<file path="src/rtl/flog_out_packer.sv">
// -----------------------------------------------------------------------------
// flog_out_packer
//   Output stage of the bfloat16 log unit. Converts the signed fixed-point log
//   result into a bfloat16 value, or substitutes the special encoding selected
//   by the special-case vector. Two-entry valid/ready pipeline:
//     stage 1 registers sign, |res| and the resolved special code,
//     stage 2 registers the normalized, rounded bfloat16 word.
//
//   Ports
//     clk_i     in   1     clock, rising edge
//     rst_i     in   1     asynchronous reset, active-high
//     valid_i   in   1     upstream result valid
//     ready_o   out  1     block accepts res_i/spec_i
//     res_i     in   DIM   signed Q(DIM-COMMA_POS).COMMA_POS log result
//     spec_i    in   6     {isNeg,isPosInf,isPosZero,isQNaN,isSNaN,isOpValid}
//     valid_o   out  1     result_o valid
//     ready_i   in   1     downstream accepts result_o
//     result_o  out  16    bfloat16 {s,exp[7:0],fract[6:0]}
//     flags_o   out  3     {invalid,divzero,inexact}, only with FLOG_PACK_STATUS_EN
//
//   Configuration macro: FLOG_PACK_STATUS_EN adds the flags_o status port.
// -----------------------------------------------------------------------------

package flog_pkg;
    localparam int DIM         = 22;
    localparam int COMMA_POS   = 14;
    localparam int EXP_WIDTH   = 8;
    localparam int FRACT_WIDTH = 7;
    localparam int BIAS        = 127;
endpackage

module flog_out_packer
    import flog_pkg::*;
(
    input  logic             clk_i,
    input  logic             rst_i,
    input  logic             valid_i,
    output logic             ready_o,
    input  logic [DIM-1:0]   res_i,
    input  logic [5:0]       spec_i,
    output logic             valid_o,
    input  logic             ready_i,
    output logic [15:0]      result_o
`ifdef FLOG_PACK_STATUS_EN
    ,
    output logic [2:0]       flags_o
`endif
);

    localparam int LW = $clog2(DIM);

    // Special-case vector bit positions.
    localparam int S_NEG  = 5;
    localparam int S_PINF = 4;
    localparam int S_PZER = 3;
    localparam int S_QNAN = 2;
    localparam int S_SNAN = 1;

    // ---------------- handshake ----------------
    logic v1_q, v2_q;
    logic en1, en2;

    // Stage 2 may load when empty or draining; stage 1 may load when empty or
    // when its content moves on in the same cycle.
    assign en2     = ~v2_q | ready_i;
    assign en1     = ~v1_q | en2;
    assign ready_o = en1;
    assign valid_o = v2_q;

    // ---------------- stage 1 ----------------
    logic            sign_d,    sign_q;
    logic [DIM-1:0]  mag_d,     mag_q;
    logic            special_d, special_q;
    logic [15:0]     code_d,    code_q;

    // NOTE: every signal written in an always_comb gets a default first, so no
    // path through the block can leave it unassigned and infer a latch.
    always_comb begin
        sign_d    = res_i[DIM-1];
        // Two's-complement negate; -2^(DIM-1) maps to 2^(DIM-1) as unsigned.
        mag_d     = sign_d ? (~res_i + 1'b1) : res_i;
        special_d = 1'b1;
        code_d    = 16'h0000;
        if (spec_i[S_SNAN] | spec_i[S_QNAN] | spec_i[S_NEG]) begin
            code_d = 16'h7FC0;                       // quiet NaN
        end else if (spec_i[S_PINF]) begin
            code_d = 16'h7F80;                       // +inf
        end else if (spec_i[S_PZER]) begin
            code_d = 16'hFF80;                       // log(0) = -inf
        end else begin
            special_d = 1'b0;
        end
    end

    // NOTE: sequential state uses non-blocking assignments so every register
    // samples the values from before the edge, independent of block order.
    always_ff @(posedge clk_i or posedge rst_i) begin
        if (rst_i) begin
            v1_q      <= 1'b0;
            sign_q    <= 1'b0;
            mag_q     <= '0;
            special_q <= 1'b0;
            code_q    <= 16'h0000;
        end else begin
            if (en1) v1_q <= valid_i;
            if (en1 & valid_i) begin
                sign_q    <= sign_d;
                mag_q     <= mag_d;
                special_q <= special_d;
                code_q    <= code_d;
            end
        end
    end

    // ---------------- stage 2: normalize and round ----------------
    logic [LW-1:0]          lead;
    logic [DIM-1:0]         norm;
    logic [FRACT_WIDTH-1:0] mant_raw;
    logic                   guard, sticky, round_up;
    logic [FRACT_WIDTH:0]   mant_sum;
    logic [8:0]             exp9;
    logic [15:0]            result_d, result_q;

    always_comb begin
        lead = '0;
        for (int i = 0; i < DIM; i++) begin
            if (mag_q[i]) lead = LW'(i);
        end
    end

    // Left-justify so the leading one sits in the MSB; bits below it are the
    // mantissa, guard and sticky (zero-padded automatically for small p).
    assign norm     = mag_q << (LW'(DIM - 1) - lead);
    assign mant_raw = norm[DIM-2 -: FRACT_WIDTH];
    assign guard    = norm[DIM-2-FRACT_WIDTH];
    assign sticky   = |norm[DIM-3-FRACT_WIDTH:0];
    assign round_up = guard & (sticky | mant_raw[0]);
    assign mant_sum = {1'b0, mant_raw} + (FRACT_WIDTH+1)'(round_up);
    // A mantissa carry-out leaves the low bits zero and bumps the exponent.
    assign exp9     = 9'(BIAS - COMMA_POS) + 9'(lead) + 9'(mant_sum[FRACT_WIDTH]);

    always_comb begin
        result_d = 16'h0000;
        if (special_q) begin
            result_d = code_q;
        end else if (mag_q != '0) begin
            result_d = {sign_q, exp9[EXP_WIDTH-1:0], mant_sum[FRACT_WIDTH-1:0]};
        end
    end

    always_ff @(posedge clk_i or posedge rst_i) begin
        if (rst_i) begin
            v2_q     <= 1'b0;
            result_q <= 16'h0000;
        end else begin
            if (en2) v2_q <= v1_q;
            if (en2 & v1_q) result_q <= result_d;
        end
    end

    assign result_o = result_q;

`ifdef FLOG_PACK_STATUS_EN
    logic       invalid_d, invalid_q, divzero_q;
    logic [2:0] flags_q;

    assign invalid_d = spec_i[S_SNAN] | spec_i[S_NEG];

    always_ff @(posedge clk_i or posedge rst_i) begin
        if (rst_i) begin
            invalid_q <= 1'b0;
            divzero_q <= 1'b0;
            flags_q   <= 3'b000;
        end else begin
            if (en1 & valid_i) begin
                invalid_q <= invalid_d;
                divzero_q <= spec_i[S_PZER];
            end
            if (en2 & v1_q) begin
                flags_q <= {invalid_q, divzero_q, ~special_q & (guard | sticky)};
            end
        end
    end

    assign flags_o = flags_q;
`endif

    // isOpValid and the exponent sign bit carry no information here.
    logic unused_bits;
    assign unused_bits = ^{spec_i[0], exp9[8]};

endmodule

</file>
<file path="config.mk">
export PLATFORM = ihp-sg13g2
export DESIGN_NAME = flog_out_packer
export DESIGN_NICKNAME = d
export VERILOG_FILES = /design/src/rtl/flog_out_packer.sv
export SDC_FILE = /design/constraint.sdc
export NUM_CORES = 1
export LEC_CHECK = 0
export BUFFER_PORTS_ARGS = -buffer_cell sg13g2_buf_2
export CORE_MARGIN = 24
export CORE_UTILIZATION = 55
export CTS_BUF_LIST = sg13g2_buf_4 sg13g2_buf_8
export CTS_CLUSTER_DIAMETER = 50
export DETAILED_ROUTE_END_ITERATION = 7
export GPL_TIMING_DRIVEN = 0
export PLACE_DENSITY = 0.76
export REMOVE_ABC_BUFFERS = 1
export SLEW_MARGIN = 20
export SYNTH_ARGS = -nofsm -noshare
export SYNTH_HDL_FRONTEND = slang
export SYNTH_SLANG_ARGS = --single-unit
</file>
<file path="constraint.sdc">
create_clock -name clk_i -period 2.9 [get_ports clk_i]
set_input_delay 0.58 -clock clk_i [delete_from_list [all_inputs] [get_ports clk_i]]
set_output_delay 0.58 -clock clk_i [all_outputs]
set_load 0.05 [all_outputs]
</file>
<file path="ihp-sg13g2_excerpts/config.mk">
# Excerpt of ihp-sg13g2/config.mk
# The design's config.mk overrides what is set with ?=.
export DONT_USE_CELLS += \
sg13g2_lgcp_1 \
sg13g2_sighold \
sg13g2_slgcp_1 \
sg13g2_dfrbp_2
export IO_PLACER_V ?= Metal2
export IO_PLACER_H ?= Metal3
export CORE_MARGIN ?= 17.5
export PLACE_DENSITY ?= 0.65
export MIN_ROUTING_LAYER    ?= Metal2
export MAX_ROUTING_LAYER    ?= Metal5
</file>
<file path="ihp-sg13g2_excerpts/tech.lef">
# Excerpt of ihp-sg13g2/lef/sg13g2_tech.lef
LAYER Metal1
  TYPE ROUTING ;
  DIRECTION HORIZONTAL ;
  PITCH 0.42 ;
  WIDTH 0.16 ;
END Metal1
LAYER Metal2
  TYPE ROUTING ;
  DIRECTION VERTICAL ;
  PITCH 0.48 ;
  WIDTH 0.20 ;
END Metal2
LAYER Metal3
  TYPE ROUTING ;
  DIRECTION HORIZONTAL ;
  PITCH 0.42 ;
  WIDTH 0.20 ;
END Metal3
LAYER Metal4
  TYPE ROUTING ;
  DIRECTION VERTICAL ;
  PITCH 0.48 ;
  WIDTH 0.20 ;
END Metal4
LAYER Metal5
  TYPE ROUTING ;
  DIRECTION HORIZONTAL ;
  PITCH 0.42 ;
  WIDTH 0.20 ;
END Metal5
# Excerpt of ihp-sg13g2/lef/sg13g2_stdcell.lef
SITE CoreSite
  CLASS CORE ;
  SIZE 0.48 BY 3.78 ;
END CoreSite
</file>
<file path="ihp-sg13g2_excerpts/setRC.tcl">
# Excerpt of ihp-sg13g2/setRC.tcl
# Resistance in kohm and capacitance in pF, per um of wire. Final timing uses extracted values instead.
set_layer_rc -layer Metal2 -resistance 2.53519E-03 -capacitance 1.69121E-04
set_layer_rc -layer Metal3 -resistance 1.54329E-03 -capacitance 1.82832E-04
set_layer_rc -layer Metal4 -resistance 6.31424E-04 -capacitance 1.66454E-04
set_layer_rc -layer Metal5 -resistance 6.84051E-04 -capacitance 8.57431E-05
set_wire_rc -signal -resistance 2.07259E-03 -capacitance 1.73072E-04
set_wire_rc -clock -resistance 2.48603E-03 -capacitance 1.44812E-04
</file>
<file path="ihp-sg13g2_excerpts/cells.lib">
/* Excerpt of the cell library that the flow read, with its values unchanged. Cells: for some kinds
   of gate, the type with the most instances after synthesis of the first run. Some cells of the
   worst setup path after layout of the first run are included. Delay tables are given for some arcs
   of that path, cut to the rows and columns near its slews and loads. The other tables are samples,
   cut to their first index points. Everything else is left out. */
/* ihp-sg13g2/lib/sg13g2_stdcell_typ_1p20V_25C.lib */
library (sg13g2_stdcell_typ_1p20V_25C) {
  delay_model : table_lookup;
  capacitive_load_unit (1,pf);
  leakage_power_unit : "1pW";
  time_unit : "1ns";
  voltage_unit : "1V";
  nom_temperature : 25;
  nom_voltage : 1.2;
  operating_conditions (sg13g2_stdcell_typ_1p20V_25C) {
    process : 1;
    temperature : 25;
    voltage : 1.2;
  }
  power_lut_template (POWER_7x7ds1) {
    variable_1 : input_transition_time;
    variable_2 : total_output_net_capacitance;
  }
  lu_table_template (TIMING_DELAY_7x7ds1) {
    variable_1 : input_net_transition;
    variable_2 : total_output_net_capacitance;
  }
  cell (sg13g2_buf_1) {
    area : 7.2576;
    pin (X) {
      direction : "output";
      function : "A";
      timing () {
        related_pin : "A";
        timing_sense : positive_unate;
        timing_type : combinational;
        cell_fall (TIMING_DELAY_7x7ds1) {
          index_1 ("0.0966, 0.174, 0.3294");
          index_2 ("0.001, 0.0234, 0.039");
          values ( \
            "0.0854813, 0.142136, 0.177085", \
            "0.105421, 0.163464, 0.198522", \
            "0.132725, 0.194589, 0.229552" \
          );
        }
      }
    }
    pin (A) {
      direction : "input";
      capacitance : 0.00226339;
      rise_capacitance : 0.00229273;
      fall_capacitance : 0.00223405;
    }
  }
  cell (sg13g2_nand2_1) {
    area : 7.2576;
    cell_leakage_power : 81.2456;
    pin (Y) {
      direction : "output";
      function : "!(A*B)";
    }
    pin (A) {
      direction : "input";
      capacitance : 0.00288593;
      rise_capacitance : 0.00292764;
      fall_capacitance : 0.00284422;
    }
    pin (B) {
      direction : "input";
      capacitance : 0.00297812;
      rise_capacitance : 0.00309603;
      fall_capacitance : 0.0028602;
    }
  }
  cell (sg13g2_nand3b_1) {
    area : 12.7008;
    pin (Y) {
      direction : "output";
      function : "!(!A_N*B*C)";
      timing () {
        related_pin : "A_N";
        timing_sense : positive_unate;
        timing_type : combinational;
        cell_rise (TIMING_DELAY_7x7ds1) {
          index_1 ("0.174, 0.3294");
          index_2 ("0.001, 0.0234");
          values ( \
            "0.109583, 0.17525", \
            "0.139806, 0.207043" \
          );
        }
      }
    }
    pin (A_N) {
      direction : "input";
      capacitance : 0.00222256;
      rise_capacitance : 0.00225252;
      fall_capacitance : 0.00219259;
    }
    pin (B) {
      direction : "input";
      capacitance : 0.00297309;
      rise_capacitance : 0.00307879;
      fall_capacitance : 0.00286738;
    }
    pin (C) {
      direction : "input";
      capacitance : 0.00298984;
      rise_capacitance : 0.00311115;
      fall_capacitance : 0.00286853;
    }
  }
  cell (sg13g2_nor2_1) {
    area : 7.2576;
    cell_leakage_power : 82.9235;
    pin (Y) {
      direction : "output";
      function : "!(A+B)";
    }
    pin (A) {
      direction : "input";
      capacitance : 0.00304068;
      rise_capacitance : 0.00301218;
      fall_capacitance : 0.00306918;
    }
    pin (B) {
      direction : "input";
      capacitance : 0.00291906;
      rise_capacitance : 0.00299277;
      fall_capacitance : 0.00284534;
    }
  }
  cell (sg13g2_nor3_2) {
    area : 16.3296;
    pin (Y) {
      direction : "output";
      function : "!(A+B+C)";
      timing () {
        related_pin : "A";
        timing_sense : negative_unate;
        timing_type : combinational;
        cell_rise (TIMING_DELAY_7x7ds1) {
          index_1 ("0.0966, 0.174, 0.3294");
          index_2 ("0.001, 0.0468, 0.078");
          values ( \
            "0.0948904, 0.301871, 0.439684", \
            "0.109775, 0.323608, 0.461461", \
            "0.128533, 0.362803, 0.502901" \
          );
        }
      }
    }
    pin (A) {
      direction : "input";
      capacitance : 0.00575969;
      rise_capacitance : 0.00569391;
      fall_capacitance : 0.00582547;
    }
    pin (B) {
      direction : "input";
      capacitance : 0.0057518;
      rise_capacitance : 0.00575015;
      fall_capacitance : 0.00575344;
    }
    pin (C) {
      direction : "input";
      capacitance : 0.00557185;
      rise_capacitance : 0.00574315;
      fall_capacitance : 0.00540054;
    }
  }
  cell (sg13g2_o21ai_1) {
    area : 9.072;
    cell_leakage_power : 126.64;
    pin (Y) {
      direction : "output";
      function : "!((A1+A2)*B1)";
      timing () {
        related_pin : "A1";
        timing_sense : negative_unate;
        timing_type : combinational;
        cell_rise (TIMING_DELAY_7x7ds1) {
          index_1 ("0.0186, 0.0966");
          index_2 ("0.001, 0.0234");
          values ( \
            "0.0668415, 0.223627", \
            "0.0953483, 0.256032" \
          );
        }
      }
      internal_power () {
        related_pin : "B1";
        rise_power (POWER_7x7ds1) {
          index_1 ("0.0186, 0.0966, 0.174");
          index_2 ("0.001, 0.0234, 0.039");
          values ( \
            "0.00172614, 0.00224959, 0.00224182", \
            "0.00156982, 0.00200902, 0.00204874", \
            "0.00172095, 0.00186158, 0.00200056" \
          );
        }
      }
    }
    pin (A1) {
      direction : "input";
      capacitance : 0.00337155;
      rise_capacitance : 0.00346418;
      fall_capacitance : 0.00327892;
    }
    pin (A2) {
      direction : "input";
      capacitance : 0.0033406;
      rise_capacitance : 0.00352754;
      fall_capacitance : 0.00315366;
    }
    pin (B1) {
      direction : "input";
      capacitance : 0.00320963;
      rise_capacitance : 0.00329962;
      fall_capacitance : 0.00311964;
    }
  }
  cell (sg13g2_xnor2_1) {
    area : 14.5152;
    pin (Y) {
      direction : "output";
      function : "!(A^B)";
      timing () {
        related_pin : "B";
        timing_sense : non_unate;
        timing_type : combinational;
        cell_fall (TIMING_DELAY_7x7ds1) {
          index_1 ("0.0186, 0.0966");
          index_2 ("0.001, 0.0234, 0.039, 0.0648");
          values ( \
            "0.0417193, 0.137047, 0.201079, 0.306714", \
            "0.0675306, 0.173567, 0.238452, 0.344595" \
          );
        }
      }
    }
    pin (A) {
      direction : "input";
      capacitance : 0.00562179;
      rise_capacitance : 0.00565498;
      fall_capacitance : 0.0055886;
    }
    pin (B) {
      direction : "input";
      capacitance : 0.00508831;
      rise_capacitance : 0.00510961;
      fall_capacitance : 0.00506701;
    }
  }
}
</file>
=== Yosys cells after proc, flatten, opt, wreduce, memory -nomap -nowiden ===
Cells that the tools add are included.

* Bits in registers: 58
* Input port bits: 32
* Output and inout port bits: 18
* Word-level logic and storage cells: 56

* $add $sub $neg: 5
* Shift-type cells: 1
* Muxes and demuxes: 30
* Bitwise gates (word level): 11
* Reduce and logical (&&, ||, !) cells: 2

{| class="wikitable"
|+ Operators with widths
! cell !! number
|-
| $mux W5 || 20
|-
| $mux W16 || 5
|-
| $add A22 B1 Y22 const B || 1
|-
| $mux W22 || 1
|-
| $not A22 Y22 || 1
|-
| $reduce_bool A22 Y1 || 1
|-
| $shl A22 B5 Y21 || 1
|-
| $reduce_or A13 Y1 || 1
|-
| $add A7 B1 Y8 || 1
|-
| $add A7 B5 Y8 const A || 1
|-
| $add A8 B1 Y8 || 1
|-
| $or A1 B1 Y1 || 5
|-
| $sub A5 B5 Y5 const A || 1
|-
| $mux W1 || 4
|-
| $and A1 B1 Y1 || 3
|-
| $not A1 Y1 || 2
|}

=== Longest topological paths before layout ===
Gate-level depths: netlist of the first run.

* Word-level depth: 30
* Gate-level depth with buffers: 18

=== Worst setup path after synthesis of the first run ===
OpenSTA, ideal clock, no wires.

* Path type: reg-to-reg
* Start: register mag_q[12]
* End: register result_q[7], in the netlist result_o[7]
* Library setup time: 126 ps
* Arrival time: 2,100 ps
* Data required time: 2,774 ps
* Setup slack: 674 ps
* Stages on the path, launching flop included: 18
* Path buffers: 6
* Cells stage by stage: dfrbpq_1 buf_8 nor4_2 and2_1 buf_2 nand4_1 buf_4 a21oi_2 buf_8 xor2_1 buf_4 a221oi_1 nand3b_1 or4_1 buf_4 nor3_2 xnor2_1 o21ai_1

* Longest elaborated chain between the ends: 19

{| class="wikitable"
|+ Ends and longest elaborated chain
! item !! RTL line !! RTL
|-
| start, declared || 72 || <nowiki>logic [DIM-1:0] mag_d, mag_q;</nowiki>
|-
| start signal, assigned || 108 || <nowiki>mag_q <= mag_d;</nowiki>
|-
| $mux W5 (10 in series) || 127 || <nowiki>if (mag_q[i]) lead = LW'(i);</nowiki>
|-
| $sub A5 B5 Y5 || 133 || <nowiki>assign norm = mag_q << (LW'(DIM - 1) - lead);</nowiki>
|-
| $shl A22 B5 Y21 || 133 ||
|-
| $reduce_or A13 Y1 || 136 || <nowiki>assign sticky = |norm[DIM-3-FRACT_WIDTH:0];</nowiki>
|-
| $or A1 B1 Y1 || 137 || <nowiki>assign round_up = guard & (sticky | mant_raw[0]);</nowiki>
|-
| $and A1 B1 Y1 || 137 ||
|-
| $add A7 B1 Y8 || 138 || <nowiki>assign mant_sum = {1'b0, mant_raw} + (FRACT_WIDTH+1)'(round_up);</nowiki>
|-
| $add A8 B1 Y8 || 140 || <nowiki>assign exp9 = 9'(BIAS - COMMA_POS) + 9'(lead) + 9'(mant_sum[FRACT_WIDTH]);</nowiki>
|-
| $mux W16 (*) || 146 || <nowiki>end else if (mag_q != '0) begin</nowiki>
|-
| $mux W16 (*) || 144 || <nowiki>if (special_q) begin</nowiki>
|-
| end signal, assigned || 157 || <nowiki>if (en2 & v1_q) result_q <= result_d;</nowiki>
|-
| end, declared || 122 || <nowiki>logic [15:0] result_d, result_q;</nowiki>
|}

Mark *: on every way between the ends. The rest lies on a longest branch, timed or not.
A chain may end at the register's enable or synchronous reset.

=== Final worst setup path of the first run ===
* Start: register mag_q[3]
* End: register result_q[7], in the netlist result_o[7]

* Longest elaborated chain between the ends: 28

{| class="wikitable"
|+ Ends and longest elaborated chain
! item !! RTL line
|-
| $mux W5 (19 in series) || 127
|-
| $sub A5 B5 Y5 || 133
|-
| $shl A22 B5 Y21 || 133
|-
| $reduce_or A13 Y1 || 136
|-
| $or A1 B1 Y1 || 137
|-
| $and A1 B1 Y1 || 137
|-
| $add A7 B1 Y8 || 138
|-
| $add A8 B1 Y8 || 140
|-
| $mux W16 (*) || 146
|-
| $mux W16 (*) || 144
|}

Marks and branches as above.

=== Cells and area after synthesis of the first run, for the excerpt's cell types ===
{| class="wikitable"
|+ Cells by type
! cell !! number !! area (µm²)
|-
| nand2_1 || 59 || 428.2
|-
| o21ai_1 || 55 || 499.0
|-
| nor2_1 || 44 || 319.3
|-
| buf_1 || 23 || 166.9
|-
| xnor2_1 || 11 || 159.7
|-
| nand3b_1 || 7 || 88.9
|-
| nor3_2 || 1 || 16.3
|-
| types not in the excerpt (27) || 338 || 5,440.9
|-
| total || 538 || 7,119.3
|}

=== Slew, load and delay along the final worst setup path of the first run ===
With extracted wires. A load is pins plus wire; the timer also models wire resistance, so a delay can differ from the table's value at that load.

* Path type: reg-to-reg
* Clock arrival at the launching flip-flop: 0.2288 ns

{| class="wikitable"
|+ Arc by arc
! cell !! timing arc !! edge in and out !! wire delay to the input (ns) !! input transition (ns) !! fanout !! output load (pF) !! arc delay (ns)
|-
| dfrbpq_1 || CLK to Q || rise to rise || 0.0000 || 0.0456 || 3 || 0.0165 || 0.2145
|-
| buf_1 || A to X || rise to rise || 0.0002 || 0.0752 || 8 || 0.0412 || 0.1893
|-
| nor2_1 || A to Y || rise to fall || 0.0007 || 0.1730 || 1 || 0.0039 || 0.0784
|-
| o21ai_1 || A1 to Y || fall to rise || 0.0000 || 0.0506 || 4 || 0.0202 || 0.2140
|-
| nand4_1 || A to Y || rise to fall || 0.0004 || 0.2261 || 1 || 0.0037 || 0.1364
|-
| buf_2 || A to X || fall to fall || 0.0000 || 0.1105 || 4 || 0.0220 || 0.1303
|-
| a21oi_2 || A2 to Y || fall to rise || 0.0004 || 0.0475 || 1 || 0.0030 || 0.0672
|-
| buf_1 || A to X || rise to rise || 0.0000 || 0.0515 || 4 || 0.0178 || 0.1130
|-
| buf_2 || A to X || rise to rise || 0.0004 || 0.0805 || 8 || 0.0384 || 0.1434
|-
| xnor2_1 || B to Y || rise to fall || 0.0003 || 0.0876 || 5 || 0.0257 || 0.1786
|-
| buf_1 || A to X || fall to fall || 0.0003 || 0.1844 || 2 || 0.0151 || 0.1437
|-
| nor4_1 || A to Y || fall to rise || 0.0004 || 0.0585 || 1 || 0.0091 || 0.2253
|-
| nand3b_1 || A_N to Y || rise to rise || 0.0001 || 0.2077 || 4 || 0.0215 || 0.1763
|-
| nand3_1 || A to Y || rise to fall || 0.0004 || 0.1107 || 2 || 0.0106 || 0.1368
|-
| nor3_2 || A to Y || fall to rise || 0.0001 || 0.1204 || 2 || 0.0070 || 0.1270
|-
| buf_2 || A to X || rise to rise || 0.0000 || 0.0929 || 5 || 0.0271 || 0.1320
|-
| xnor2_1 || B to Y || rise to fall || 0.0008 || 0.0662 || 1 || 0.0038 || 0.0702
|-
| o21ai_1 || A2 to Y || fall to rise || 0.0000 || 0.0486 || 1 || 0.0038 || 0.0898
|}

* Arrival time: 2.7997 ns
* Data required time: 3.0004 ns
* Setup slack: 0.2007 ns

==> impl_results.rst, run 1 <==
.. list-table::
   :header-rows: 1

   * - Metric
     - Value
   * - Count of input and output buffers
     - 48
   * - Area of combinational cells with multiple inputs
     - roughly 4400 sq um
   * - Layout-stage area growth over the synthesis result
     - 7.467%
   * - Worst path cell trace
     - buf_1 -> nor2_1 -> o21ai_1 -> nand4_1 -> buf_2 -> a21oi_2 -> buf_1 -> buf_2 -> xnor2_1 -> buf_1 -> nor4_1 -> nand3b_1 -> nand3_1 -> nor3_2 -> buf_2 -> xnor2_1 -> o21ai_1
   * - Peak supply drop
     - 0.003655 V
   * - Worst R2R Start
     - mag_q[3]
   * - Die width
     - ~160 um
   * - Hold Crit Start
     - result_o[3]
   * - I/O pin count
     - 50
   * - Core footprint
     - between 10,000 and 15,000 sq um
   * - Total vias in the final route
     - 4,243
   * - Worst-case clock skew
     - 14.59 ps
   * - Buffer type at the clock tree root
     - buf_4
   * - FF-to-FF End
     - result_o[7]
   * - Unrepaired setup endpoints after global routing
     - false
   * - Number of routed nets with antenna violations
     - 0
   * - Sequential cell area
     - 2058 sq um
   * - Power Dens Cells
     - ~280 nW/um^2
   * - Number of antenna violations at the first check in global routing
     - 0
   * - Maximum clock path buffer count
     - 2
   * - Total negative setup slack
     - 0 ps
   * - Vias in the first global route
     - 4,011
   * - Number of cells produced by synthesis
     - 538
   * - Relative slew slack
     - 84.59%
   * - Clock tree from TritonCTS
     - done
   * - Count of unresolved DRC violations after routing
     - 0
   * - R2R Setup Slk
     - 200 ps
   * - Final net count
     - 639
   * - Maximum operating frequency
     - 370.5 MHz
   * - Share of final-layout standard cells stronger than drive strength 1
     - 11.95%
   * - Minimum period implied by the final worst setup slack
     - 2699 ps
   * - Type of origin of the critical path
     - register
   * - Effective utilization at floorplan
     - between 50% and 60%
   * - Number of core rows
     - 29
   * - Number of unique standard cell types used by synthesis
     - 34
   * - Endpoints failing setup
     - 0
   * - Floorplan die area
     - 26,170 sq um
   * - Average size of a mapped cell
     - 13.23 sq um
   * - Clock network latency to the later pin of the worst-skew pair
     - about 240 ps
   * - Worst Setup Path Type
     - reg -> reg
   * - Commonest cells after routing, fill and taps aside
     - nand2_1 (58), buf_1 (58), buf_2 (57)
   * - Part of the cycle the worst path needs
     - 93.08%
   * - Worst stage delay on the critical path
     - 230 ps
   * - Total of fill cells in the finished design
     - 670
   * - Syn. warnings
     - 1
   * - Hold crit path type
     - reg -> reg
   * - Element type at the critical path end
     - register
   * - Reg2reg path depth
     - 17
   * - Pin count of the biggest net entering global routing
     - 9
   * - Synthesized flop and latch total
     - 42
   * - Final-report max-slew violation count
     - 0
   * - Number of DRC violations after detailed-routing iteration 0
     - 379
   * - Number of levels the H-tree was split into
     - 3
   * - Total detailed-routing wirelength
     - 16.08 mm
   * - Static Leak
     - 0.3379 uW
   * - Overall overflow remaining after global route
     - 0
   * - Ys flop type
     - dfrbpq_1
   * - Share of synthesized area occupied by flip-flops and latches
     - 28.90%
   * - Worst setup timing slack at the placement stage
     - -210.1 ps
   * - Critical Path RT
     - ~3000 ps
   * - Number of instances on the worst hold path
     - 2
   * - Worst hold endpoint
     - result_o[3]
   * - Worst-margin pin slew
     - 386.4 ps
   * - Avg Vias per Cell
     - 6.944
   * - 1st-pass router iterations
     - 5
   * - Placer's final routability congestion estimate
     - 0.4891
   * - Final-layout worst hold slack
     - 290.6 ps
   * - Worst path setup slack after routing
     - 200.7 ps
   * - Max Cap Violations
     - 0
   * - CTS Buf Count
     - 9
   * - Tot GR Track Use
     - 8.228%
   * - Number of max-fanout violations in the final report
     - 0
   * - Status
     - completed
   * - Global-route wire length before repair
     - 25.34 mm
   * - Cell with the largest stage delay on the worst path
     - nor4_1
   * - Worst-path clk slew
     - 50 ps
   * - Hold violation total from the final report
     - 0
   * - Tapcell Cnt
     - 0
   * - Clock Sinks
     - 42
   * - Y dimension of the die
     - ~160 um
   * - WL/cell
     - 26.32 um
   * - Synthesized cell area
     - around 7000 sq um
   * - Antenna Cells
     - 0
   * - Half-perimeter wire length of the detailed placement result
     - 12.64 mm
   * - Worst path arrival time
     - between 2000 and 3000 ps
   * - Top fanout value on the critical path
     - 8
-- timing repair --
item,4_1_cts,5_1_grt
pin swaps,1,5
endpoints found under the setup margin,9,10
resized for setup,1,9
setup buffers,3,11
cloned,0,0
hold buffers,0,0
-- where the power goes --
group | total [uW] | switching (uW) | internal (uW)
combinational | 965 | 587 | 378
clock | 265 | 145 | 120
sequential | 900 | 48.6 | 851
total | 2130 | 780 | 1350
-- worst max-delay path: cells and delay by family, from the launching register on --
kind	cells	cell delay, ps
AND/OR/NAND/NOR	6	900
flip-flops	1	210
buffers and inverters	6	840
AO/OA/AOI/OAI	3	370
XOR/XNOR	2	250
-- kinds of logic (layout without fill, tap and decap cells) --
| group | after synthesis | after routing | share of synthesized area, % |
|---|---|---|---|
| buffers and inverters | 80 | 153 | 9.863 |
| flip-flops | 42 | 42 | 28.90 |
| XOR/XNOR | 27 | 27 | 5.505 |
| AND/OR/NAND/NOR | 250 | 250 | 31.58 |
| multiplexers | 23 | 23 | 7.263 |
| AO/OA/AOI/OAI | 116 | 116 | 16.89 |
-- worst max path at each step --
stage | start | end | cells after the start
5_1_grt | mag_q[17] | result_o[14] | 16
2_1_floorplan | mag_q[13] | result_o[7] | 11
3_5_place_dp | mag_q[3] | result_o[8] | 15
3_3_place_gp | mag_q[13] | result_o[7] | 11
6_report | mag_q[3] | result_o[7] | 17
4_1_cts | mag_q[4] | result_o[8] | 16
-- state kept, by name, indices dropped and copies added, names as in the netlist --
| register | cells |
|---|---|
| valid_o | 1 |
| mag_q | 22 |
| code_q | 2 |
| result_o | 14 |
| special_q | 1 |
| sign_q | 1 |
| v1_q | 1 |
-- cells in the mapped netlist (13+ instances only) --
cell type  instances  area, sq um
o21ai_1           55        499.0
nand2_1           59        428.2
nand3_1           24        217.7
a21oi_1           23        208.7
a221oi_1          18        261.3
buf_2             22        199.6
mux2_1            18        326.6
dfrbpq_1          42         2058
nor2b_1           14        127.0
nand2b_1          13        117.9
xor2_1            16        232.2
nor3_1            24        217.7
buf_1             23        166.9
nor2_1            44        319.3
inv_1             23        125.2
-- routing by layer --
metal,global-route usage [%],routed length (um)
Metal5,0,98
Metal4,0.3634,1134
Metal3,13.20,7162
Metal2,20.15,7685
-- layout make-up --
class	count	area share (%)
multi-input cells	416	57.08
flip-flops and latches	42	26.89
repair buffers	115	12.26
clock buffers	9	1.707
clock inverters	6	0.4268
inverters	23	1.636
-- per-stage QoR --
stage          instance area [sq um]  utilization [%]  power, uW  cells
2_1_floorplan                   6543                -       1559    481
3_3_place_gp                    6978            55.96       1756    529
3_5_place_dp                    7363            59.04       1819    582
4_1_cts                         7552            60.56       2087    600
5_1_grt                         7651            61.36       2242    611
6_report                        7651            61.36       2130    611
No activity file was read; power rests on OpenSTA's default activity.
==> run 2, diff against run 1 <==
--- a/config.mk
+++ b/config.mk
@@ -5,6 +5,7 @@
 export SDC_FILE = /design/constraint.sdc
 export NUM_CORES = 1
 export LEC_CHECK = 0
+export ABC_AREA = 1
 export BUFFER_PORTS_ARGS = -buffer_cell sg13g2_buf_2
 export CORE_MARGIN = 24
 export CORE_UTILIZATION = 55
@@ -12,7 +13,7 @@
 export CTS_CLUSTER_DIAMETER = 50
 export DETAILED_ROUTE_END_ITERATION = 7
 export GPL_TIMING_DRIVEN = 0
-export PLACE_DENSITY = 0.76
+export PLACE_DENSITY = 0.77
 export REMOVE_ABC_BUFFERS = 1
 export SLEW_MARGIN = 20
 export SYNTH_ARGS = -nofsm -noshare
==> constraint.sdc (replaced) <==
create_clock -name clk_i -period 2.9 [get_ports clk_i]
set_input_delay 0.87 -clock clk_i [delete_from_list [all_inputs] [get_ports clk_i]]
set_output_delay 0.87 -clock clk_i [all_outputs]
set_load 0.05 [all_outputs]
==> impl_results.rst, run 2 <==
.. list-table::
   :header-rows: 1

   * - Metric
     - Value
   * - Element type at the critical path end
     - register
   * - Number of levels the H-tree was split into
     - 3 (unchanged)
   * - Critical Path RT
     - 3010 ps (about the same)
   * - Termination of the worst setup path
     - mag_q[19]
   * - Clock power share
     - 13.5% (+1.0 points)
   * - Combinational fraction of design power
     - 38.3% (-7.0 points)
   * - R2R Setup Slk
     - 230 ps (+30 ps)
   * - Worst setup timing slack at the placement stage
     - -447.4 ps (-237.3 ps)
   * - Reg2reg path depth
     - 33 (+16)
   * - Power Dens Cells
     - 272.9 nW/um^2 (-2.0%)
   * - Hold crit path type
     - reg -> reg
   * - Total detailed-routing wirelength
     - 13.06 mm (-19%)
   * - Number of unique standard cell types used by synthesis
     - 33 (-2.9%)
   * - Commonest cells in the synthesized netlist
     - nand2_1 (95), nand3_1 (66), nor2_1 (61)
   * - Static Leak
     - 0.2526 uW (-25%)
   * - Vias in the first global route
     - 3,446 (-14%)
   * - Area of combinational cells with multiple inputs
     - 3611 sq um (-17%)
   * - Clock network latency to the later pin of the worst-skew pair
     - 230 ps (about the same)
   * - Cells taking the most area after synthesis
     - dfrbpq_1 (34%), nand2_1 (11%), nand3_1 (9.8%), nor2_1 (7.2%), a21oi_1 (5.8%)
   * - Category of cells accounting for the largest share of critical-path delay
     - simple AND/OR/NAND/NOR gates
   * - Cell type contributing the most total cell area after synthesis
     - dfrbpq_1
   * - Syn. warnings
     - 1 (unchanged)
   * - CTS Buf Count
     - 9 (unchanged)
   * - Synthesized cell area
     - 6120 sq um (-14%)
   * - Count of input and output buffers
     - 48 (unchanged)
   * - Buffer type at the clock tree root
     - buf_4
   * - Type of origin of the critical path
     - primary input
   * - Worst stage delay on the critical path
     - 140 ps (-90 ps)
   * - Clock tree from TritonCTS
     - done
   * - Final-report max-slew violation count
     - 0 (unchanged)
   * - Pin count of the biggest net entering global routing
     - 9 (unchanged)
   * - Tot GR Track Use
     - 7.390% (-0.84 points)
   * - Avg Vias per Cell
     - 5.909 (-15%)
   * - Register with the highest flop count
     - mag_q
   * - Maximum clock path buffer count
     - 2 (unchanged)
   * - Cell with the largest stage delay on the worst path
     - nand2b_2
   * - Placer's final routability congestion estimate
     - 0.4985 (+1.9%)
   * - Worst Setup Path Type
     - in -> reg
   * - Worst-path clk slew
     - 50 ps (about the same)
   * - Number of cells produced by synthesis
     - 505 (-6.1%)
   * - Switching part of the total
     - 33.99% (-2.6 points)
   * - Die width
     - 153.5 um (-5.1%)
   * - Average size of a mapped cell
     - 12.12 sq um (-8.4%)
   * - Final-layout worst hold slack
     - 289.2 ps (-1.365 ps)
   * - Number of core rows
     - 27 (-6.9%)
   * - Worst path cell trace
     - buf_2 -> inv_1 -> nand3b_1 -> nand2b_2 -> nor2_2 -> inv_2 -> nor3_2 -> nand2b_1 -> nand2b_2 -> nor3_2 -> nor2b_2 -> nand2b_1 -> nor2_2 -> inv_1 -> nor2_2 -> inv_2 -> nor3_2 -> nand2b_1 -> o21ai_1 -> xor2_1 -> a21oi_1
   * - Switching power
     - 664.0 uW (-15%)
   * - Synthesized flop and latch total
     - 42 (unchanged)
   * - Global-route wire length before repair
     - 20.47 mm (-19%)
   * - Share of final-layout standard cells stronger than drive strength 1
     - 20.36% (+8.4 points)
   * - Sequential cell area
     - 2065 sq um (+0.35%)
   * - Core footprint
     - 10,730 sq um (-14%)
   * - Pint
     - 1289 uW (-4.5%)
   * - Y dimension of the die
     - 153.5 um (-5.1%)
   * - Largest register FFs
     - 22 (unchanged)
   * - Worst-margin pin slew
     - 331.0 ps (-55.40 ps)
   * - Final net count
     - 642 (+0.47%)
   * - Hold violation total from the final report
     - 0 (unchanged)
   * - Commonest cells after routing, fill and taps aside
     - nand2_1 (89), nand3_1 (66), nor2_1 (58)
   * - Worst Setup SP
     - res_i[1]
   * - Half-perimeter wire length of the detailed placement result
     - 10.22 mm (-19%)
   * - Count of buffer and inverter cells on the critical path
     - 5 (-1)
   * - Count of unresolved DRC violations after routing
     - 0 (unchanged)
   * - Most common cell after layout, fill and taps aside
     - nand2_1
   * - Endpoints failing setup
     - 0 (unchanged)
   * - Layout-stage area growth over the synthesis result
     - 16.96%
   * - Overall overflow remaining after global route
     - 0 (unchanged)
   * - Effective utilization at floorplan
     - 57.04% (about the same)
   * - Worst-case clock skew
     - 11.65 ps (-2.936 ps)
   * - Ys flop type
     - dfrbpq_1
   * - 1st-pass router iterations
     - 4 (-1)
   * - Relative slew slack
     - 86.80% (+2.2 points)
   * - Total of fill cells in the finished design
     - 601 (-10%)
   * - Number of DRC violations after detailed-routing iteration 0
     - 212 (-44%)
   * - Worst path arrival time
     - 2820 ps (+20 ps)
   * - FF-to-FF End
     - result_o[13]
   * - Number of routed nets with antenna violations
     - 0 (unchanged)
   * - Fraction of synthesized cell area taken by the top area cell type
     - 33.62% (+4.7 points)
   * - Top fanout value on the critical path
     - 4 (-4)
   * - Share of synthesized area occupied by flip-flops and latches
     - 33.62% (+4.7 points)
   * - Number of antenna violations at the first check in global routing
     - 0 (unchanged)
   * - Peak supply drop
     - 0.003317 V (-9.2%)
   * - Worst path setup slack after routing
     - 186.8 ps (-13.87 ps)
   * - Clock Sinks
     - 42 (unchanged)
   * - Minimum period implied by the final worst setup slack
     - 2713 ps (+13.87 ps)
   * - WL/cell
     - 21.27 um (-19%)
   * - Tapcell Cnt
     - 0 (unchanged)
   * - Status
     - completed
   * - Max Cap Violations
     - 0 (unchanged)
   * - Levels on crit path
     - 21 (+4)
   * - Final Instance Count excl. Fillers
     - 614 (+0.49%)
   * - Sequential share of power
     - 48.2% (+6.0 points)
   * - Dominant cell by count in the synthesized netlist
     - nand2_1
   * - DP Cell Count
     - 572 (-1.7%)
   * - Hold_buf cts
     - 0 (unchanged)
   * - Worst R2R Start
     - mag_q[2]
   * - Maximum operating frequency
     - 368.6 MHz (-0.51%)
   * - Floorplan die area
     - 23,560 sq um (-10%)
   * - Number of max-fanout violations in the final report
     - 0 (unchanged)
   * - I/O pin count
     - 50 (unchanged)
   * - Total vias in the final route
     - 3,628 (-14%)
   * - Antenna Cells
     - 0 (unchanged)
   * - Part of the cycle the worst path needs
     - 93.56% (+0.48 points)
-- run 2: worst min-delay path by stage --
stage                       startpoint      endpoint  slack [ps]  cells after the start
final                      result_o[6]   result_o[6]         290                      2
after global routing       result_o[5]   result_o[5]         310                      2
after CTS                 result_o[15]  result_o[15]         290                      2
after detailed placement   result_o[0]   result_o[0]         280                      2
after global placement    result_o[14]  result_o[14]         280                      2
after floorplan                 sign_q        sign_q         270                      2
-- run 2: kinds of logic (layout without fill, tap and decap cells) --
| family | after synthesis | in the layout | share of synthesized area (%) |
|---|---|---|---|
| XOR/XNOR | 20 | 20 | 4.744 |
| flip-flops | 42 | 42 | 33.62 |
| buffers and inverters | 72 | 181 | 8.776 |
| multiplexers | 3 | 3 | 0.8894 |
| AND/OR/NAND/NOR | 284 | 284 | 38.90 |
| AO/OA/AOI/OAI | 84 | 84 | 13.07 |
-- run 2: power by group through the flow --
stage	sequential, uW	combinational (uW)	clock [uW]
6_report	941	749	264
5_1_grt	950	824	295
4_1_cts	940	690	270
3_5_place_dp	948	672	0
3_3_place_gp	946	631	0
2_1_floorplan	1020	400	0
-- run 2: area by class of cell --
type	count	area share [%]
multi-input cells	391	50.44
flip-flops and latches	42	28.85
repair buffers	115	14.22
inverters	51	4.208
clock buffers	9	1.825
clock inverters	6	0.4563
-- run 2: layer usage --
| layer | track usage [%] | routed length, um | vias to the layer above |
|---|---|---|---|
| Metal1 | - | - | 1901 |
| Metal2 | 18.58 | 6928 | 1611 |
| Metal3 | 11.65 | 5525 | 112 |
| Metal4 | 0.1153 | 571 | 4 |
| Metal5 | 0 | 32 | - |
-- run 2: what timing repair did --
item	in CTS	in global routing
endpoints found under the setup margin	14	17
pin swaps	2	16
hold endpoints to repair	0	0
setup buffers	8	25
gates resized for setup	9	36
-- run 2: worst register-to-register path, delay by kind of cell (launching register included) --
kind	cells	stage delay (ps)
simple gates	28	1980
buf+inv	5	370
flops	1	210
-- run 2: per-stage QoR --
stage | setup TNS (ps) | power [uW] | utilization (%) | instance area [sq um]
floorplan | 0 | 1424 | - | 5879
global placement | -1432 | 1577 | 58.85 | 6314
detailed placement | -4043 | 1620 | 61.56 | 6604
CTS | 0 | 1901 | 63.83 | 6848
global route | -232.1 | 2069 | 66.72 | 7158
finish | 0 | 1953 | 66.72 | 7158
==> run 3, diff against run 2 <==
--- a/config.mk
+++ b/config.mk
@@ -14,7 +14,6 @@
 export DETAILED_ROUTE_END_ITERATION = 7
 export GPL_TIMING_DRIVEN = 0
 export PLACE_DENSITY = 0.77
-export REMOVE_ABC_BUFFERS = 1
 export SLEW_MARGIN = 20
 export SYNTH_ARGS = -nofsm -noshare
 export SYNTH_HDL_FRONTEND = slang
==> impl_results.rst, run 3 (synthesized netlist as in run 2, its figures left out) <==
.. list-table::
   :header-rows: 1

   * - Metric
     - Value
   * - Most common cell after layout, fill and taps aside
     - nand2_1
   * - Count of buffer and inverter cells on the critical path
     - 28 (+23)
   * - Status
     - complete, but fails checks
   * - Unrepaired setup endpoints after global routing
     - true
   * - Register with the highest flop count
     - mag_q
   * - Top fanout value on the critical path
     - 4 (unchanged)
   * - Total of fill cells in the finished design
     - 554 (-7.8%)
   * - Final-report max-slew violation count
     - 0 (unchanged)
   * - Synth Net Count
     - between 500 and 600
   * - Hold crit path type
     - reg -> reg
   * - Total detailed-routing wirelength
     - 14.36 mm (+10%)
   * - Maximum clock path buffer count
     - 2 (unchanged)
   * - Sequential cell area
     - 2067 sq um (about the same)
   * - Category of cells accounting for the largest share of critical-path delay
     - buffers and inverters
   * - Max Cap Violations
     - 0 (unchanged)
   * - Half-perimeter wire length of the detailed placement result
     - 10.76 mm (+5.3%)
   * - Clock network latency to the later pin of the worst-skew pair
     - 230 ps (about the same)
   * - Count of input and output buffers
     - 48 (unchanged)
   * - Number of levels the H-tree was split into
     - 3 (unchanged)
   * - Buffer type at the clock tree root
     - buf_4
   * - Number of instances on the worst hold path
     - 2 (unchanged)
   * - Largest register FFs
     - 22 (unchanged)
   * - Worst hold endpoint
     - result_o[0]
   * - WL/cell
     - 22.20 um (+4.4%)
   * - Reg2reg path depth
     - 36 (+9.1%)
   * - Cell with the largest stage delay on the worst path
     - xnor2_1
   * - Maximum operating frequency
     - 331.4 MHz (-10%)
   * - Area of combinational cells with multiple inputs
     - 3632 sq um (+0.60%)
   * - Type of origin of the critical path
     - primary input
   * - I/O pin count
     - 50 (unchanged)
   * - Count of unresolved DRC violations after routing
     - 0 (unchanged)
   * - Worst-case clock skew
     - 5.406 ps (-6.243 ps)
   * - Peak supply drop
     - 0.005366 V (+62%)
   * - Y dimension of the die
     - 153.5 um (unchanged)
   * - Power Dens Cells
     - 265.6 nW/um^2 (-2.7%)
   * - Placer's final routability congestion estimate
     - 0.4886 (-2.0%)
   * - Pin count of the biggest net entering global routing
     - 9 (unchanged)
   * - Hold violation total from the final report
     - 0 (unchanged)
   * - Endpoints failing setup
     - 1 (+1)
   * - Critical path's most frequent cell
     - buf_1
   * - Worst path arrival time
     - 3120 ps (+300 ps)
   * - Total vias in the final route
     - 3,906 (+7.7%)
   * - Worst-path clk slew
     - 50 ps (about the same)
   * - Floorplan die area
     - 23,560 sq um (unchanged)
   * - Number of antenna violations at the first check in global routing
     - 0 (unchanged)
   * - Element type at the critical path end
     - register
   * - Layout-stage area growth over the synthesis result
     - 22.06%
   * - Core footprint
     - 10,730 sq um (unchanged)
   * - Worst setup timing slack at the placement stage
     - -314.7 ps (+132.8 ps)
   * - Tot GR Track Use
     - 7.570% (+0.18 points)
   * - Die width
     - 153.5 um (unchanged)
   * - Minimum period implied by the final worst setup slack
     - 3017 ps (+304.0 ps)
   * - Antenna Cells
     - 0 (unchanged)
   * - R2R Setup Slk
     - 140 ps (-90 ps)
   * - Worst stage delay on the critical path
     - 120 ps (-20 ps)
   * - Commonest cells after routing, fill and taps aside
     - nand2_1 (86), buf_1 (82), nand3_1 (66)
   * - Clock tree from TritonCTS
     - done
   * - Global-route wire length before repair
     - 20.86 mm (+1.9%)
   * - Final net count
     - 675 (+5.1%)
   * - Effective utilization at floorplan
     - 57.04% (unchanged)
   * - FF-to-FF End
     - result_o[7]
   * - Worst Setup Path Type
     - in -> reg
   * - Number of DRC violations after detailed-routing iteration 0
     - 346 (+63%)
   * - Number of routed nets with antenna violations
     - 0 (unchanged)
   * - Worst path setup slack after routing
     - -117.2 ps (-304.0 ps)
   * - Critical Path RT
     - 3000 ps (about the same)
   * - Failing checks
     - negative setup slack
   * - Number of core rows
     - 27 (unchanged)
   * - Share of final-layout standard cells stronger than drive strength 1
     - 21.48% (+1.1 points)
   * - Number of max-fanout violations in the final report
     - 0 (unchanged)
   * - Final-layout worst hold slack
     - 290.8 ps (+1.635 ps)
   * - Tapcell Cnt
     - 0 (unchanged)
   * - Static Leak
     - 0.2416 uW (-4.3%)
   * - Avg Vias per Cell
     - 6.037 (+2.2%)
   * - 1st-pass router iterations
     - 5 (+1)
   * - Relative slew slack
     - 86.51% (-0.28 points)
   * - Part of the cycle the worst path needs
     - 104.0% (+10 points)
   * - Hold Crit Start
     - result_o[0]
   * - CTS Buf Count
     - 9 (unchanged)
   * - Vias in the first global route
     - 3,541 (+2.8%)
   * - Overall overflow remaining after global route
     - 0 (unchanged)
   * - Worst R2R Start
     - mag_q[2]
   * - Clock Sinks
     - 42 (unchanged)
   * - Worst-margin pin slew
     - 338.2 ps (+7.119 ps)
==> run 3: what timing repair did <==
action / 4_1_cts / 5_1_grt
setup buffers: 7 / 46
pin swaps: 4 / 21
endpoints found under the setup margin: 8 / 15
resized for setup: 5 / 40
cloned: 0 / 0
hold buffers: 0 / 0
==> run 3: worst reg2reg max path: cells and delay by family, from the launching register on <==
| kind | cells | stage delay, ps |
|---|---|---|
| AOI/OAI and AO/OA | 2 | 140 |
| buffers and inverters | 10 | 800 |
| DFF | 1 | 210 |
| and+or+nand+nor | 24 | 1540 |
==> run 3: layer usage <==
layer	GRT usage, %	vias to the layer above	wire, um
Metal1	-	1965	-
Metal2	19.89	1747	7644
Metal3	11.37	194	5699
Metal4	0	0	1018
Metal5	0	-	0
==> run 3: how the worst max path moves through the flow <==
stage                        start            to  slack [ps]  cells past startpoint
after global routing      res_i[0]      mag_q[3]        -260                     32
after floorplan           res_i[0]     mag_q[20]         140                     21
final                     res_i[0]      mag_q[3]        -120                     32
after global placement    res_i[0]     mag_q[20]        -110                     22
after detailed placement  mag_q[2]  result_o[13]        -310                     35
after CTS                 mag_q[6]  result_o[13]           5                     35
==> run 3: layout make-up <==
class / count / share of cell area [%]
plain buffers: 21 / 3.231
clock buffers: 9 / 1.749
clock inverters: 6 / 0.4372
inverters: 51 / 4.154
multi-input cells: 391 / 48.63
flip-flops and latches: 42 / 27.67
repair buffers: 127 / 14.14
==> run 3: where the power goes <==
part | internal [uW] | switching [uW]
registers | 893 | 50.5
logic | 297 | 487
clock network | 120 | 136
total | 1310 | 673
==> run 3: through the flow <==
step / cell area (sq um) / utilization [%] / std cells / total power (uW) / TNS, ps
finish: 7470 / 69.63 / 647 / 1984 / -117.2
CTS: 6976 / 65.03 / 602 / 1919 / 0
detailed placement: 6751 / 62.93 / 580 / 1653 / -2335
global placement: 6555 / 61.10 / 553 / 1623 / -175.7
floorplan: 6120 / - / 505 / 1461 / 0
global route: 7470 / 69.63 / 647 / 2103 / -504.5
